[config.mk]
export PLATFORM = ihp-sg13g2
export DESIGN_NAME = uart_buffered
export DESIGN_NICKNAME = d
export VERILOG_FILES = /design/src/rtl/uart_buffered.sv
export SDC_FILE = /design/constraint.sdc
export NUM_CORES = 1
export LEC_CHECK = 0
export ABC_AREA = 0
export BUFFER_PORTS_ARGS = -buffer_cell sg13g2_buf_2
export CAP_MARGIN = 20
export CORE_ASPECT_RATIO = 2
export CORE_MARGIN = 22
export CORE_UTILIZATION = 25
export DETAILED_ROUTE_END_ITERATION = 8
export GPL_TIMING_DRIVEN = 0
export PLACE_DENSITY = 0.41
export SYNTH_ARGS = -nofsm -noshare
export SYNTH_HDL_FRONTEND = slang
export SYNTH_SLANG_ARGS = --single-unit
[constraint.sdc]
create_clock -name clk -period 1.4 [get_ports clk]
set_input_delay 0.14 -clock clk [delete_from_list [all_inputs] [get_ports clk]]
set_output_delay 0.14 -clock clk [all_outputs]
set_load 0.005 [all_outputs]
[src/rtl/uart_buffered.sv]
`default_nettype none
// ============================================================================
// uart_buffered : 16x-oversampled UART RX, FIFO-buffered TX, optional echo.
// Optional even parity on both directions when UART_PARITY_EN is defined.
// Revision : 1.0
// ============================================================================
module uart_buffered #(
  parameter int CLK_HZ     = 100_000_000,
  parameter int BAUD       = 9600,
  parameter int DATA_W     = 8,
  parameter int FIFO_DEPTH = 16
) (
  input  logic                          clk,
  input  logic                          rst_n,
  input  logic                          RsRx,
  output logic                          RsTx,
  input  logic [DATA_W-1:0]             tx_data,
  input  logic                          tx_valid,
  output logic                          tx_ready,
  output logic [DATA_W-1:0]             rx_data,
  output logic                          rx_valid,
  output logic                          rx_frame_err,
  output logic                          rx_parity_err,
  input  logic                          echo_en,
  output logic                          echo_drop,
  output logic [$clog2(FIFO_DEPTH):0]   tx_count,
  output logic                          tx_busy
);

  localparam int DIV_RAW = CLK_HZ / (BAUD * 16);
  localparam int DIV     = (DIV_RAW < 1) ? 1 : DIV_RAW;
  localparam int TICK_W  = (DIV > 1) ? $clog2(DIV) : 1;
  localparam int AW      = $clog2(FIFO_DEPTH);
  localparam int CW      = AW + 1;
  localparam logic [3:0] LAST_BIT = 4'(DATA_W - 1);

  // --------------------------------------------------------------------------
  // Oversampling tick, shared by both directions
  // --------------------------------------------------------------------------
  logic [TICK_W-1:0] r_tick_cnt;
  logic              w_tick;

  assign w_tick = (r_tick_cnt == TICK_W'(DIV - 1));

  always_ff @(posedge clk) begin
    if (!rst_n) begin
      r_tick_cnt <= '0;
    end else if (w_tick) begin
      r_tick_cnt <= '0;
    end else begin
      r_tick_cnt <= r_tick_cnt + 1'b1;
    end
  end

  // --------------------------------------------------------------------------
  // RX synchroniser and edge history
  // --------------------------------------------------------------------------
  logic r_rx_s1;
  logic r_rx_s2;
  logic r_rx_prev;

  always_ff @(posedge clk) begin
    if (!rst_n) begin
      r_rx_s1   <= 1'b1;
      r_rx_s2   <= 1'b1;
      r_rx_prev <= 1'b1;
    end else begin
      r_rx_s1   <= RsRx;
      r_rx_s2   <= r_rx_s1;
      r_rx_prev <= r_rx_s2;
    end
  end

  // --------------------------------------------------------------------------
  // RX FSM
  // --------------------------------------------------------------------------
  typedef enum logic [2:0] {
    RX_IDLE,
    RX_START,
    RX_DATA,
`ifdef UART_PARITY_EN
    RX_PARITY,
`endif
    RX_STOP,
    RX_WAIT
  } rx_state_t;

  rx_state_t         r_rx_state;
  rx_state_t         w_rx_next;
  logic [3:0]        r_rx_cnt;
  logic [3:0]        r_rx_bit;
  logic [DATA_W-1:0] r_rx_shift;
  logic              w_rx_sample;
  logic              w_rx_good;
  logic              w_rx_bad;
`ifdef UART_PARITY_EN
  logic              r_rx_par_bad;
  logic              r_rx_perr;
`endif

  always_comb begin
    w_rx_next   = r_rx_state;
    w_rx_good   = 1'b0;
    w_rx_bad    = 1'b0;
    // START samples at mid-bit (8 ticks); every later bit one full period on
    w_rx_sample = w_tick && (r_rx_cnt == ((r_rx_state == RX_START) ? 4'd7 : 4'd15));
    case (r_rx_state)
      RX_IDLE: begin
        if (r_rx_prev && !r_rx_s2) begin
          w_rx_next = RX_START;
        end
      end
      RX_START: begin
        if (w_rx_sample) begin
          w_rx_next = r_rx_s2 ? RX_IDLE : RX_DATA;
        end
      end
      RX_DATA: begin
        if (w_rx_sample && (r_rx_bit == LAST_BIT)) begin
`ifdef UART_PARITY_EN
          w_rx_next = RX_PARITY;
`else
          w_rx_next = RX_STOP;
`endif
        end
      end
`ifdef UART_PARITY_EN
      RX_PARITY: begin
        if (w_rx_sample) begin
          w_rx_next = RX_STOP;
        end
      end
`endif
      RX_STOP: begin
        if (w_rx_sample) begin
          if (r_rx_s2) begin
            w_rx_good = 1'b1;
            w_rx_next = RX_IDLE;
          end else begin
            w_rx_bad  = 1'b1;
            w_rx_next = RX_WAIT;
          end
        end
      end
      RX_WAIT: begin
        if (r_rx_s2) begin
          w_rx_next = RX_IDLE;
        end
      end
      default: w_rx_next = RX_IDLE;
    endcase
  end

  always_ff @(posedge clk) begin
    if (!rst_n) begin
      r_rx_state   <= RX_IDLE;
      r_rx_cnt     <= '0;
      r_rx_bit     <= '0;
      r_rx_shift   <= '0;
      rx_data      <= '0;
      rx_valid     <= 1'b0;
      rx_frame_err <= 1'b0;
`ifdef UART_PARITY_EN
      r_rx_par_bad <= 1'b0;
      r_rx_perr    <= 1'b0;
`endif
    end else begin
      r_rx_state   <= w_rx_next;
      rx_valid     <= w_rx_good;
      rx_frame_err <= w_rx_bad;
      if (w_rx_good) begin
        rx_data <= r_rx_shift;
      end
      if ((r_rx_state == RX_DATA) && w_rx_sample) begin
        r_rx_shift <= {r_rx_s2, r_rx_shift[DATA_W-1:1]};
        r_rx_bit   <= r_rx_bit + 4'd1;
      end
`ifdef UART_PARITY_EN
      if ((r_rx_state == RX_PARITY) && w_rx_sample) begin
        r_rx_par_bad <= (r_rx_s2 != ^r_rx_shift);
      end
      r_rx_perr <= w_rx_good && r_rx_par_bad;
`endif
      // Every state entry restarts the bit timer and bit index
      if (w_rx_next != r_rx_state) begin
        r_rx_cnt <= '0;
        r_rx_bit <= '0;
      end else if (w_tick) begin
        r_rx_cnt <= r_rx_cnt + 4'd1;
      end
    end
  end

`ifdef UART_PARITY_EN
  assign rx_parity_err = r_rx_perr;
`else
  assign rx_parity_err = 1'b0;
`endif

  // --------------------------------------------------------------------------
  // TX FIFO; echo traffic wins over the user port
  // --------------------------------------------------------------------------
  logic [DATA_W-1:0] r_mem [FIFO_DEPTH];
  logic [AW-1:0]     r_wr_ptr;
  logic [AW-1:0]     r_rd_ptr;
  logic [CW-1:0]     r_count;
  logic              w_full;
  logic              w_empty;
  logic              w_echo_req;
  logic              w_push;
  logic              w_pop;
  logic [DATA_W-1:0] w_push_data;
  logic [DATA_W-1:0] w_head;

  assign w_full      = (r_count == CW'(FIFO_DEPTH));
  assign w_empty     = (r_count == '0);
  assign w_echo_req  = echo_en && rx_valid;
  assign tx_ready    = !w_full && !w_echo_req;
  assign w_push      = (w_echo_req && !w_full) || (tx_valid && tx_ready);
  assign w_push_data = w_echo_req ? rx_data : tx_data;
  assign echo_drop   = w_echo_req && w_full;
  assign w_head      = r_mem[r_rd_ptr];
  assign tx_count    = r_count;

  always_ff @(posedge clk) begin
    if (rst_n && w_push) begin
      r_mem[r_wr_ptr] <= w_push_data;
    end
  end

  always_ff @(posedge clk) begin
    if (!rst_n) begin
      r_wr_ptr <= '0;
      r_rd_ptr <= '0;
      r_count  <= '0;
    end else begin
      if (w_push) begin
        r_wr_ptr <= r_wr_ptr + 1'b1;
      end
      if (w_pop) begin
        r_rd_ptr <= r_rd_ptr + 1'b1;
      end
      case ({w_push, w_pop})
        2'b10:   r_count <= r_count + 1'b1;
        2'b01:   r_count <= r_count - 1'b1;
        default: r_count <= r_count;
      endcase
    end
  end

  // --------------------------------------------------------------------------
  // TX FSM
  // --------------------------------------------------------------------------
  typedef enum logic [2:0] {
    TX_IDLE,
    TX_START,
    TX_DATA,
`ifdef UART_PARITY_EN
    TX_PARITY,
`endif
    TX_STOP
  } tx_state_t;

  tx_state_t         r_tx_state;
  tx_state_t         w_tx_next;
  logic [3:0]        r_tx_cnt;
  logic [3:0]        r_tx_bit;
  logic [DATA_W-1:0] r_tx_shift;
  logic              r_tx_line;
  logic              w_tx_line;
  logic              w_tx_bit_end;
`ifdef UART_PARITY_EN
  logic              r_tx_par;
`endif

  assign w_tx_bit_end = w_tick && (r_tx_cnt == 4'd15);

  always_comb begin
    w_tx_next = r_tx_state;
    w_pop     = 1'b0;
    w_tx_line = 1'b1;
    case (r_tx_state)
      TX_IDLE: begin
        if (!w_empty) begin
          w_pop     = 1'b1;
          w_tx_next = TX_START;
        end
      end
      TX_START: begin
        w_tx_line = 1'b0;
        if (w_tx_bit_end) begin
          w_tx_next = TX_DATA;
        end
      end
      TX_DATA: begin
        w_tx_line = r_tx_shift[0];
        if (w_tx_bit_end && (r_tx_bit == LAST_BIT)) begin
`ifdef UART_PARITY_EN
          w_tx_next = TX_PARITY;
`else
          w_tx_next = TX_STOP;
`endif
        end
      end
`ifdef UART_PARITY_EN
      TX_PARITY: begin
        w_tx_line = r_tx_par;
        if (w_tx_bit_end) begin
          w_tx_next = TX_STOP;
        end
      end
`endif
      TX_STOP: begin
        // Chain straight into the next start bit when more data is queued
        if (w_tx_bit_end) begin
          if (!w_empty) begin
            w_pop     = 1'b1;
            w_tx_next = TX_START;
          end else begin
            w_tx_next = TX_IDLE;
          end
        end
      end
      default: w_tx_next = TX_IDLE;
    endcase
  end

  always_ff @(posedge clk) begin
    if (!rst_n) begin
      r_tx_state <= TX_IDLE;
      r_tx_cnt   <= '0;
      r_tx_bit   <= '0;
      r_tx_shift <= '0;
      r_tx_line  <= 1'b1;
`ifdef UART_PARITY_EN
      r_tx_par   <= 1'b0;
`endif
    end else begin
      r_tx_state <= w_tx_next;
      r_tx_line  <= w_tx_line;
      if (w_pop) begin
        r_tx_shift <= w_head;
`ifdef UART_PARITY_EN
        r_tx_par   <= ^w_head;
`endif
      end
      if ((r_tx_state == TX_DATA) && w_tx_bit_end) begin
        r_tx_shift <= r_tx_shift >> 1;
        r_tx_bit   <= r_tx_bit + 4'd1;
      end
      if (w_tx_next != r_tx_state) begin
        r_tx_cnt <= '0;
        r_tx_bit <= '0;
      end else if (w_tick) begin
        r_tx_cnt <= r_tx_cnt + 4'd1;
      end
    end
  end

  // Registered pin drive keeps state-decode glitches off the line
  assign RsTx    = r_tx_line;
  assign tx_busy = (r_tx_state != TX_IDLE);

endmodule
`default_nettype wire

-- Yosys cells after proc, flatten, opt, wreduce, memory -nomap -nowiden
Memories as Yosys holds them, arrays and structs flattened. A register that Yosys moved wholly into a read port is not among the register bits.
Cells that the tools add are included.
- register bits: 75
- latch bits: 0
- memory bits (writable): 128
- ROM bits: 0
- input bits: 13
- output and inout bits: 20
- word-level logic and storage cells: 107
- memories: 1
- add/sub/neg operators: 9
- multiply operators: 0
- divide/modulo/power cells: 0
- $lt $le $gt $ge: 0
- equal/unequal tests: 17
- shift operators: 0
- mux-type cells: 31
- bitwise logic cells: 1
- reductions and logical operators: 28
- memory list (name ; words ; width ; rd ports ; clocked after Yosys merged registers in ; wr ports ; line ; source):
    r_mem ; 16 ; 8 ; 1 ; 1 ; 1 ; 203 ; logic [DATA_W-1:0] r_mem [FIFO_DEPTH];
- operator list (cell ; count):
    2-to-1 mux 3 bit ; 10
    adder 4 x 1 -> 4 bit (second input constant) ; 6
    case mux 3 bit (5 select lines) ; 1
    2-to-1 mux 7 bit ; 2
    logical AND 1 bit ; 13
    equality test 3 x 2 -> 1 bit (second input constant) ; 4
    2-to-1 mux 4 bit ; 3
    case mux 3 bit (4 select lines) ; 1
    adder 10 x 1 -> 10 bit (second input constant) ; 1
    equality test 10 bit (second input constant) ; 1
    case mux 5 bit (2 select lines) ; 1
    2-to-1 mux 1 bit ; 9
    equality test 4 x 3 -> 1 bit (second input constant) ; 2
    2-to-1 mux 8 bit ; 1
    OR reduction 2 bit ; 4
    equality test 3 x 1 -> 1 bit (second input constant) ; 2
    logical NOT 3 bit ; 2
    inequality test 3 bit ; 2
    adder 5 x 1 -> 5 bit (second input constant) ; 1
    equality test 5 bit (second input constant) ; 1
    logical NOT 5 bit ; 1
    subtractor 5 x 1 -> 5 bit (second input constant) ; 1
    equality test 4 bit ; 1
    equality test 4 bit (second input constant) ; 1
    other kinds (11) ; 15

-- Logic depth before layout (Yosys ltp)
Gate-level depths: netlist of the first run.
- word-level depth: 9
- gate-level depth with buffers: 9
- depth with buffers taken out: 5

-- Worst setup path after synthesis of the first run
No wires, ideal clock.
- path type: flip-flop to flip-flop
- start: register r_tx_cnt[0]
- end: register (tool-made name)
- setup time: 0.119 ns
- arrival time: 1.137 ns
- required time: 1.281 ns
- slack: 0.143 ns
- cell stages (with the launch flop): 8
- buffers on the path: 2
- period minus slack after synthesis: 1.257 ns
- cell sequence: dfrbpq_1 -> nand4_1 -> nor4_2 -> a21o_2 -> buf_8 -> buf_16 -> nand3_1 -> mux2_1
- RTL lines (item ; line ; source):
    from (decl) ; 266 ; logic [3:0] r_tx_cnt;
    from (signal assigned) ; 355 ; r_tx_cnt <= r_tx_cnt + 4'd1;

-- Worst setup path after layout of the first run
- start: input rst_n
- end: register r_rx_shift[1]
- RTL lines (item ; line ; source):
    from (decl) ; 14 ; input logic rst_n,
    to (signal assigned) ; 175 ; r_rx_shift <= {r_rx_s2, r_rx_shift[DATA_W-1:1]};
    to (decl) ; 92 ; logic [DATA_W-1:0] r_rx_shift;
No word-level cell between the ends.

==> metrics.md, run 1 <==
| Metric | Value |
|---|---|
| Root Buffer | `buf_16` |
| Htree depth | `2` |
| Main combinational cell family by area after synthesis | `multiplexers` |
| WS Path Type | `in2reg` |
| Pwr Density | `~710 mW/mm2` |
| CP Launch Type | `input port` |
| Top cell type's share of synthesized area | `54.3%` |
| Core Area | `0.0735 mm2` |
| Crit-path max FO | `8` |
| Tapcell count | `0` |
| Setup-failing EPs final | `4` |
| Final Critical Period | `1.41 ns` |
| Mux contribution to synthesized area | `between 20% and 30%` |
| Gr ovfl total | `0` |
| Vias per cell | `5.96` |
| Final-layout fill cell count | `4735` |
| Total iterations of the first detailed-routing run | `4` |
| Main area contributors after synthesis | `dfrbpq_1 (54%), mux2_1 (14%), mux4_1 (6.8%), buf_1 (1.9%), nand2_1 (1.8%)` |
| Worst-path clk slew | `0.03 ns` |
| Global Route Usage Sum | `5.96%` |
| #FFs+latches synth | `206` |
| Layout Nets | `1226` |
| Worst hold path stage count | `2` |
| Slew @ Worst Pin | `0.314 ns` |
| CP max-delay cell | `buf_1` |
| Compound-cell area share of the yosys netlist | `4.16%` |
| Crit path max-delay family | `buffers and inverters` |
| CTS buffer count | `31` |
| Cell mode on critical path | `buf_1` |
| CTS max path bufs | `3` |
| Design Area, Final | `0.0241 mm2` |
| Simple-gate share of the synthesized area | `12.5%` |
| Pleak | `3240 nW` |
| Unrepaired setup endpoints after global routing | `yes` |
| Crit path depth | `8` |
| Vias in the first global route | `7372` |
| Syn Area/Cell | `22.0 um2` |
| Std-Cell Rows | `between 100 and 150` |
| Final Hold Viols | `0` |
| Initial core utilization | `25.3%` |
| Failing checks | `negative setup slack` |
| Ratio of cells with drive above 1 in the final layout | `~22%` |
| Status | `complete, but fails checks` |
| Die Y | `between 400 and 500 um` |
| Wirelength per Cell | `37.8 um` |
| Fin crit share | `101%` |
| N_diodes | `0` |
| Initial antenna violation count | `0` |
| Detail Route Antenna Nets | `0` |
| Worst EP arrival | `roughly 1.5 ns` |
| Die X | `about 240 um` |
| Global-route wire length before repair | `63.8 mm` |
| Fin. max-slew vios | `0` |
| Routed WL | `45.9 mm` |
| Max-fanout violation count | `0` |
| Fin Clk Skew | `0.00555 ns` |
| WP buf/inv | `7` |
| Slack of the critical path | `-0.00916 ns` |
| HP Class | `in2reg` |
| Total power | `between 15 and 20 mW` |
| GPL Wtd Cong | `0.467` |
| Placed Instance Area | `between 0.02 and 0.025 mm2` |
| Final Core Density | `between 30% and 40%` |
| Critical path's largest stage delay | `0.30 ns` |
| Vias | `around 7200` |
| Sequential share of the synthesized area | `54.3%` |
| Initial DRC Count | `366` |
| Worst Reg-to-Reg Cells | `10` |
| Slew HR | `roughly 90%` |
| Max Clk Rate | `just over 700 MHz` |
| Placed cells | `1122` |
| Max cap viols | `0` |
| Synth area leader | `dfrbpq_1` |
| TritonCTS Sinks | `206` |
| Xor/xnor share of the synthesized area | `2.34%` |
| Critical Path Sink Type | `flip-flop` |
| DPL Wire Length | `34.1 mm` |
| Largest net degree at the start of global routing | `9` |
| Clock Latency Late Sink | `0.26 ns` |
| WP data required | `1.52 ns` |
| Syn Std Cell Area | `0.0186 mm2` |
| Boundary pin count | `33` |
| Die area | `0.102 mm2` |
| YS warnings | `1` |
| Crit-path cells | `buf_2 > inv_2 > buf_1 > buf_1 > buf_1 > buf_1 > buf_1 > a21oi_1` |
| TritonCTS clock tree | `done` |
| VDD IR max | `about 14 mV` |
| Detailed-route DRC error count | `0` |
| Distinct cell type count after synthesis | `39` |
| Area growth syn-to-layout | `29.7%` |
| Setup TNS | `-0.0157 ns` |
| Port Buffers | `30` |
| Non-filler instance count after layout | `around 1200` |
| Mapped Cells | `846` |
-- final cells by class --
type	instances	area [um2]	area share, %
timing repair buffer	143	1910	7.93
clock buffer	33	1500	6.22
buffer	81	1280	5.31
inverter	15	83.5	0.347
multi-input combinational	528	7690	31.9
tie	207	1500	6.24
clock inverter	1	7.26	0.0301
sequential	206	10100	42.0
-- cell usage in the layout, fill, tap and decap left out, types with 6 or more instances in the layout --
cell / Yosys / final
a21oi_1: 31 / 14
xnor2_1: 16 / 16
a21oi_2: 1 / 18
nor3_1: 21 / 13
mux4_1: 33 / 33
and2_1: 18 / 14
nand2_1: 46 / 26
a221oi_1: 11 / 11
or3_1: 9 / 9
nand2_2: 0 / 20
nor2b_1: 8 / 7
nand3_1: 21 / 21
buf_16: 1 / 51
buf_1: 48 / 88
buf_8: 8 / 40
nand2b_1: 27 / 27
a22oi_1: 16 / 16
nor4_2: 7 / 11
nor3_2: 0 / 8
nor2_1: 46 / 43
mux2_1: 143 / 137
inv_1: 14 / 14
mux2_2: 0 / 6
o21ai_1: 10 / 10
buf_2: 25 / 63
dfrbpq_1: 206 / 192
nand4_1: 21 / 21
tiehi: 1 / 206
xor2_1: 14 / 14
dfrbpq_2: 0 / 14
buf_4: 13 / 15
-- repair_timing --
item,in CTS,in global routing
endpoints found under the setup margin,200,179
pin swaps,20,39
gates resized for setup,136,103
hold buffers,0,0
setup buffers,27,45
-- layer usage --
metal | track usage, % | wire length (um) | up-vias
Metal1 | - | - | 3726
Metal4 | 0.158 | 1910 | 0
Metal5 | 0 | 0 | -
Metal2 | 17.5 | 28300 | 3351
Metal3 | 7.30 | 15700 | 162
-- cell families after synthesis --
family          Yosys count
mux                     176
compound gates           73
other cells               2
xor+xnor                 30
simple gates            249
flops                   206
buf+inv                 110
-- per-stage QoR --
stage	hold WS (ns)	worst slack [ns]
detailed placement	0.262	-0.815
floorplan	0.237	0.143
global placement	0.257	-0.336
global route	0.0192	-0.0888
CTS	0.0256	-0.00297
finish	0.0615	-0.00916
-- path summary, 6_finish.rpt --
| check | slack (ns) | endpoint | start |
|---|---|---|---|
| setup reg to reg | 0 | r_mem[8][7]$_DFFE_PP_ | rx_valid$_SDFF_PN0_ |
| hold / removal | 0.06 | r_rx_s1$_SDFF_PN1_ | RsRx |
| setup / recovery | -0.009 | r_rx_shift[1]$_SDFFE_PN0P_ | rst_n |
| hold reg to reg | 0.27 | r_rx_s2$_SDFF_PN1_ | r_rx_s1$_SDFF_PN1_ |
-- power breakdown --
part / switching, mW / internal, mW
Clock: 1.88 / 3.43
Sequential: 0.202 / 8.71
Combinational: 1.32 / 1.50
Total: 3.40 / 13.6
-- registers in the layout, summed over array words and instances (netlist names), named ones only --
signal	cells
RsTx	1
r_mem	128
r_rd_ptr	4
r_rx_bit	4
r_rx_cnt	4
r_rx_prev	1
r_rx_s1	1
r_rx_s2	1
r_rx_shift	8
r_rx_state	3
r_tick_cnt	10
r_tx_bit	4
r_tx_cnt	4
r_tx_shift	8
r_tx_state	2
r_wr_ptr	4
rx_data	8
rx_frame_err	1
rx_valid	1
tx_count	5
-- synthesized netlist by cell type (all sizes together) --
master / n
or3: 9
a221oi: 11
nor2b: 9
o21ai: 10
a21o: 4
or2: 2
a22oi: 16
nor4: 15
tiehi: 1
mux4: 33
and3: 7
nand3: 21
mux2: 143
and4: 3
inv: 15
nor3: 21
or4: 1
buf: 95
xnor2: 16
and2: 18
nand2: 46
a21oi: 32
xor2: 14
dfrbpq: 206
nand3b: 2
tielo: 1
nand2b: 27
nand4: 21
nor2: 47
Note: power is estimated with default switching activity, not from simulation.
==> inputs of run 2 (changes only) <==
Settings changed: ABC_AREA 0 to not set, GPL_TIMING_DRIVEN 0 to 1.
==> run 2 against run 1 <==
The run now ends clean; first-iteration DRC count is 3.0% lower; global-route usage shrank 0.71 points; combinational power shrank 15%; critical path depth is the same; worst setup slack better by 0.065 ns; die area is the same; via count is 5.2% lower; sequential power barely moved; design area fell by 5.4%; total power decreased by 2.6%; largest power group unchanged.
==> metrics.md, run 2 (synthesis gave the netlist of run 1 again) <==
| Metric | Value |
|---|---|
| Htree depth | `2 (unchanged)` |
| TritonCTS clock tree | `done (unchanged)` |
| HP Class | `in2reg (unchanged)` |
| Vias per cell | `5.81 (was 5.96)` |
| TritonCTS Sinks | `206 (unchanged)` |
| Most common cell after layout, fill and taps aside | `tiehi (unchanged)` |
| Routed WL | `39.8 mm (was 45.9 mm)` |
| Largest net degree at the start of global routing | `9 (unchanged)` |
| Tapcell count | `0 (unchanged)` |
| Global Route Usage Sum | `5.25% (was 5.96%)` |
| Setup-failing EPs final | `0 (was 4)` |
| Max FFs per register | `128 (unchanged)` |
| Crit-path max FO | `8 (unchanged)` |
| Final Hold Viols | `0 (unchanged)` |
| CP max-delay cell | `nor4_2 (was buf_1)` |
| Clock Latency Late Sink | `0.26 ns (about the same)` |
| Slew HR | `87.1% (was 87.5%)` |
| N_diodes | `0 (unchanged)` |
| Core Area | `0.0735 mm2 (unchanged)` |
| CTS buffer count | `31 (unchanged)` |
| VDD IR max | `10.3 mV (was 13.6 mV)` |
| Die X | `237 um (unchanged)` |
| CP Launch Type | `flip-flop (was input port)` |
| Slack of the critical path | `0.0562 ns (was -0.00916 ns)` |
| Vias in the first global route | `7258 (was 7372)` |
| Vias | `6861 (was 7239)` |
| Pwr Density | `729 mW/mm2 (was 708 mW/mm2)` |
| Pre-CTS setup slack | `-0.0669 ns (was -0.815 ns)` |
| Port Buffers | `31 (was 30)` |
| Multi-input gate area | `0.00750 mm2 (was 0.00769 mm2)` |
| Initial core utilization | `25.3% (unchanged)` |
| Std-Cell Rows | `101 (unchanged)` |
| WS Path Type | `reg2reg (was in2reg)` |
| Initial antenna violation count | `0 (unchanged)` |
| Slew @ Worst Pin | `0.323 ns (was 0.314 ns)` |
| Crit-path cells | `nor4_2 > buf_2 > a22oi_1 > buf_2 > nand4_1 > buf_2 > buf_4 > mux2_1 (was buf_2 > inv_2 > buf_1 > buf_1 > buf_1 > buf_1 > buf_1 > a21oi_1)` |
| Cell mode on critical path | `buf_2 (was buf_1)` |
| Detailed-route DRC error count | `0 (unchanged)` |
| Fin Clk Skew | `0.00803 ns (was 0.00555 ns)` |
| Die area | `0.102 mm2 (unchanged)` |
| Detail Route Antenna Nets | `0 (unchanged)` |
| Flop2flop setup slack | `0.06 ns (was 0 ns)` |
| Ratio of cells with drive above 1 in the final layout | `15.4% (was 21.7%)` |
| Pleak | `3290 nW (was 3240 nW)` |
| Fin. max-slew vios | `0 (unchanged)` |
| Max-fanout violation count | `0 (unchanged)` |
| Die Y | `429 um (unchanged)` |
| Final Critical Period | `1.34 ns (was 1.41 ns)` |
| Root Buffer | `buf_16 (unchanged)` |
| Storage element area | `0.0101 mm2 (about the same)` |
| Total iterations of the first detailed-routing run | `4 (unchanged)` |
| Area growth syn-to-layout | `22.6% (was 29.7%)` |
| Worst-path clk slew | `0.03 ns (about the same)` |
| Global-route wire length before repair | `58.2 mm (was 63.8 mm)` |
| Wirelength per Cell | `33.7 um (was 37.8 um)` |
| Unrepaired setup endpoints after global routing | `yes (unchanged)` |
| Boundary pin count | `33 (unchanged)` |
| Status | `finished clean (was complete, but fails checks)` |
| Most frequent cells in the layout | `tiehi (206), dfrbpq_1 (201), mux2_1 (143), buf_1 (84), buf_2 (64) (was tiehi (206), dfrbpq_1 (192), mux2_1 (137), buf_1 (88), buf_2 (63))` |
| CTS max path bufs | `3 (unchanged)` |
| DPL Wire Length | `30.8 mm (was 34.1 mm)` |
| Top reg by flops | `r_mem (unchanged)` |
| Max Clk Rate | `744 MHz (was 710 MHz)` |
| Critical Path Sink Type | `flip-flop (unchanged)` |
| Initial DRC Count | `355 (was 366)` |
| Gr ovfl total | `0 (unchanged)` |
| Fin crit share | `96.0% (was 101%)` |
| Max cap viols | `0 (unchanged)` |
| GPL Wtd Cong | `0.468 (was 0.467)` |
| Final-layout fill cell count | `4810 (was 4735)` |
| WP data required | `1.54 ns (was 1.52 ns)` |
| Worst EP arrival | `1.48 ns (was 1.53 ns)` |
| Layout Nets | `1193 (was 1226)` |
| Cts hold-fix bufs | `0 (unchanged)` |
| Largest regs | `r_mem (128), r_tick_cnt (10) (unchanged)` |
| Critical path's largest stage delay | `0.19 ns (was 0.30 ns)` |
| Setup TNS | `0 ns (was -0.0157 ns)` |
-- run 2: cell types whose count changed in the layout (fill, tap and decap cells not counted), moves of 6 or more --
cell | previous run | this run
mux2_2 | 6 | 0
a21oi_2 | 18 | 3
dfrbpq_2 | 14 | 5
dfrbpq_1 | 192 | 201
buf_16 | 51 | 34
nor3_2 | 8 | 2
nand2_1 | 26 | 36
nand2_2 | 20 | 10
nor3_1 | 13 | 19
mux2_1 | 137 | 143
buf_8 | 40 | 27
a21oi_1 | 14 | 29
-- run 2: final cells by class --
type	count	area share (%)
Tie cell	207	6.60
Clock buffer	33	6.57
Inverter	15	0.366
Timing Repair Buffer	191	9.18
Multi-Input combinational cell	528	32.9
Sequential cell	206	44.3
Clock inverter	1	0.0319
-- run 2: what timing repair did --
action,4_1_cts,5_1_grt
setup endpoints to repair,39,181
pin swaps,6,25
gates resized for setup,7,58
setup buffers,7,15
-- run 2: power by group --
part           total [mW]  internal [mW]  switching (mW)
clock network        5.31           3.43            1.88
logic                2.39           1.21            1.18
registers            8.89           8.70           0.191
total                16.6           13.3            3.25
-- run 2: worst paths after layout --
path	cells after the start	end	from
hold reg to reg	1	r_rx_s2$_SDFF_PN1_	r_rx_s1$_SDFF_PN1_
hold / removal	2	r_rx_s1$_SDFF_PN1_	RsRx
setup / recovery	8	r_mem[11][6]$_DFFE_PP_	tx_count[3]$_SDFFE_PN0P_
setup reg to reg	8	r_mem[11][6]$_DFFE_PP_	tx_count[3]$_SDFFE_PN0P_
-- run 2: layer usage --
metal,vias up,global-route usage [%],wire (um)
Metal1,3672,-,-
Metal4,0,0.0597,546
Metal3,66,6.72,14200
Metal2,3123,15.1,25000
Metal5,-,0,0
-- run 2: critical path: cells and delay by family, from the launching register on --
kind / cells / cell delay (ns)
flip-flops: 1 / 0.18
buffers and inverters: 4 / 0.53
AO/OA/AOI/OAI: 1 / 0.10
multiplexers: 1 / 0.16
AND/OR/NAND/NOR: 2 / 0.25
-- run 2: through the flow --
step	total power, mW	cells	cell area, um2	util (%)	hold WS (ns)
final	16.6	1181	22800	31.0	0.0759
after global placement	11.2	1129	20800	28.3	0.257
after floorplan	10.4	1051	20100	-	0.237
after CTS	16.6	1167	22400	30.4	0.0457
after detailed placement	11.2	1129	20800	28.3	0.263
after global routing	17.2	1181	22800	31.0	0.0503
==> inputs of run 3 (changes only) <==
Settings changed: CORE_MARGIN 22 to 20, CTS_BUF_LIST set to sg13g2_buf_8.
==> run 3 against run 2 <==
Sequential share of layout area grew 2.0 points; sequential power barely moved; die area fell by 2.6%; hold slack got worse by 0.024 ns; first-iteration DRC count shrank 33%; critical path type unchanged; largest cell class unchanged; largest power group unchanged.
==> metrics.md, run 3 (synthesis gave the netlist of run 1 again) <==
| Metric | Value |
|---|---|
| Status | `finished clean (unchanged)` |
| Slew @ Worst Pin | `0.299 ns (was 0.323 ns)` |
| Gr ovfl total | `0 (unchanged)` |
| Tapcell count | `0 (unchanged)` |
| Pleak | `3330 nW (was 3290 nW)` |
| Wirelength per Cell | `33.4 um (was 33.7 um)` |
| Design Area, Final | `0.0218 mm2 (was 0.0228 mm2)` |
| Slack of the critical path | `0.0782 ns (was 0.0562 ns)` |
| Max-fanout violation count | `0 (unchanged)` |
| Total iterations of the first detailed-routing run | `4 (unchanged)` |
| Fin. max-slew vios | `0 (unchanged)` |
| Cell mode on critical path | `mux2_1 (was buf_2)` |
| CP max-delay cell | `or4_1 (was nor4_2)` |
| Initial antenna violation count | `0 (unchanged)` |
| Largest net degree at the start of global routing | `9 (unchanged)` |
| Global Route Usage Sum | `5.23% (was 5.25%)` |
| Final Core Density | `29.6% (was 31.0%)` |
| Max cap viols | `0 (unchanged)` |
| Std-Cell Rows | `101 (unchanged)` |
| Ratio of cells with drive above 1 in the final layout | `13.4% (was 15.4%)` |
| Detailed-route DRC error count | `0 (unchanged)` |
| Most common cell after layout, fill and taps aside | `tiehi (unchanged)` |
| Initial core utilization | `25.3% (unchanged)` |
| Placed Instance Area | `0.0208 mm2 (about the same)` |
| Area growth syn-to-layout | `17.2% (was 22.6%)` |
| Pre-CTS setup slack | `-0.0560 ns (was -0.0669 ns)` |
| Root Buffer | `buf_8 (was buf_16)` |
| CP Launch Type | `flip-flop (unchanged)` |
| Critical Path Sink Type | `flip-flop (unchanged)` |
| DPL Wire Length | `30.4 mm (was 30.8 mm)` |
| Cts hold-fix bufs | `0 (unchanged)` |
| Wl on Metal2 | `24.5 mm (was 25.0 mm)` |
| Final Critical Period | `1.32 ns (was 1.34 ns)` |
| HP Class | `in2reg (unchanged)` |
| Final-layout fill cell count | `4863 (was 4810)` |
| Die X | `233 um (was 237 um)` |
| Worst-path clk slew | `0.03 ns (about the same)` |
| Crit-path max FO | `6 (was 8)` |
| N_diodes | `0 (unchanged)` |
| Metal3 WL | `13.9 mm (was 14.2 mm)` |
| WP data required | `1.57 ns (was 1.54 ns)` |
| Vias | `6843 (was 6861)` |
| Die Y | `425 um (was 429 um)` |
| Vias in the first global route | `7209 (was 7258)` |
| Metal4 Wirelength | `675 um (was 546 um)` |
| Crit-path cells | `nor4_2 > a22oi_1 > buf_8 > buf_1 > buf_2 > or4_1 > mux2_1 > mux2_1 (was nor4_2 > buf_2 > a22oi_1 > buf_2 > nand4_1 > buf_2 > buf_4 > mux2_1)` |
| Top sig layer | `Metal4 (unchanged)` |
| Final Hold Viols | `0 (unchanged)` |
| Most frequent cells in the layout | `tiehi (206), dfrbpq_1 (204), mux2_1 (140), buf_1 (77), buf_2 (60) (was tiehi (206), dfrbpq_1 (201), mux2_1 (143), buf_1 (84), buf_2 (64))` |
| Initial DRC Count | `239 (was 355)` |
| Detail Route Antenna Nets | `0 (unchanged)` |
| Fin Clk Skew | `0.0125 ns (was 0.00803 ns)` |
| Die area | `0.0990 mm2 (was 0.102 mm2)` |
| Storage element area | `0.0101 mm2 (about the same)` |
| CTS max path bufs | `3 (unchanged)` |
| Pwr Density | `662 mW/mm2 (was 729 mW/mm2)` |
| Critical path's largest stage delay | `0.19 ns (about the same)` |
| CTS buffer count | `31 (unchanged)` |
| Boundary pin count | `33 (unchanged)` |
| Total power | `14.4 mW (was 16.6 mW)` |
| Htree depth | `2 (unchanged)` |
| Setup-failing EPs final | `0 (unchanged)` |
| Worst EP arrival | `1.49 ns (was 1.48 ns)` |
| Max FFs per register | `128 (unchanged)` |
| Fin crit share | `94.4% (was 96.0%)` |
| TritonCTS clock tree | `done (unchanged)` |
| GPL Wtd Cong | `0.475 (was 0.468)` |
| TritonCTS Sinks | `206 (unchanged)` |
| Core Area | `0.0735 mm2 (unchanged)` |
| Clock Latency Late Sink | `0.28 ns (was 0.26 ns)` |
| Top reg by flops | `r_mem (unchanged)` |
| Slew HR | `88.1% (was 87.1%)` |
| VDD IR max | `8.32 mV (was 10.3 mV)` |
| Vias per cell | `5.86 (was 5.81)` |
| Max Clk Rate | `757 MHz (was 744 MHz)` |
| Layout Nets | `1179 (was 1193)` |
| Port Buffers | `31 (unchanged)` |
| Largest regs | `r_mem (128), r_tick_cnt (10) (unchanged)` |
| Global-route wire length before repair | `57.3 mm (was 58.2 mm)` |
| Routed WL | `39.0 mm (was 39.8 mm)` |
| Multi-input gate area | `0.00741 mm2 (was 0.00750 mm2)` |
| WS Path Type | `reg2reg (unchanged)` |
-- run 3: cell count changes in the layout (fill, tap and decap cells not counted), moves of 4 or more --
cell,delta
nand2_1,+10
buf_8,+29
buf_2,-4
buf_16,-34
buf_1,-7
nand2_2,-10
-- run 3: cell type report --
type	instances	share of cell area (%)
inverters	15	0.383
repair buffers	177	8.69
multi-input cells	528	34.0
clock buffers	33	3.58
flip-flops and latches	206	46.4
clock inverters	1	0.0333
tie cells	207	6.90
-- run 3: power by group --
part	internal [mW]	switching [mW]	total, mW
clock network	1.74	1.57	3.32
logic	1.09	1.13	2.22
registers	8.68	0.186	8.87
total	11.5	2.89	14.4
-- run 3: path summary, 6_finish.rpt --
check                           start                        to  slack [ns]  cells past startpoint
max reg2reg  tx_count[0]$_SDFFE_PN0P_  tx_count[2]$_SDFFE_PN0P_        0.08                      8
min reg2reg        r_rx_s1$_SDFF_PN1_        r_rx_s2$_SDFF_PN1_        0.27                      1
max          tx_count[0]$_SDFFE_PN0P_  tx_count[2]$_SDFFE_PN0P_        0.08                      8
min                              RsRx        r_rx_s1$_SDFF_PN1_        0.05                      2
-- run 3: timing repair --
action	4_1_cts	5_1_grt
pin swaps	1	8
resized for setup	4	18
setup buffers	2	7
setup endpoints to repair	22	169
-- run 3: worst max-delay path, delay by kind of cell, from the launching register on --
kind	cells	cell delay (ns)
mux	2	0.26
compound gates	1	0.13
simple gates	2	0.35
buf+inv	3	0.29
flops	1	0.18
-- run 3: stage by stage --
step	hold slack (ns)	TNS, ns	std cells
final	0.0517	0	1167
after global routing	0.0260	-0.00592	1167
after CTS	0.0282	0	1160
after detailed placement	0.260	-0.398	1124
after global placement	0.260	-0.113	1123
after floorplan	0.237	0	1051
-- run 3: per-layer routing --
metal,global-route usage [%],vias up
Metal1,-,3639
Metal2,15.0,3136
Metal3,6.65,68
Metal4,0.139,0
Metal5,0,-
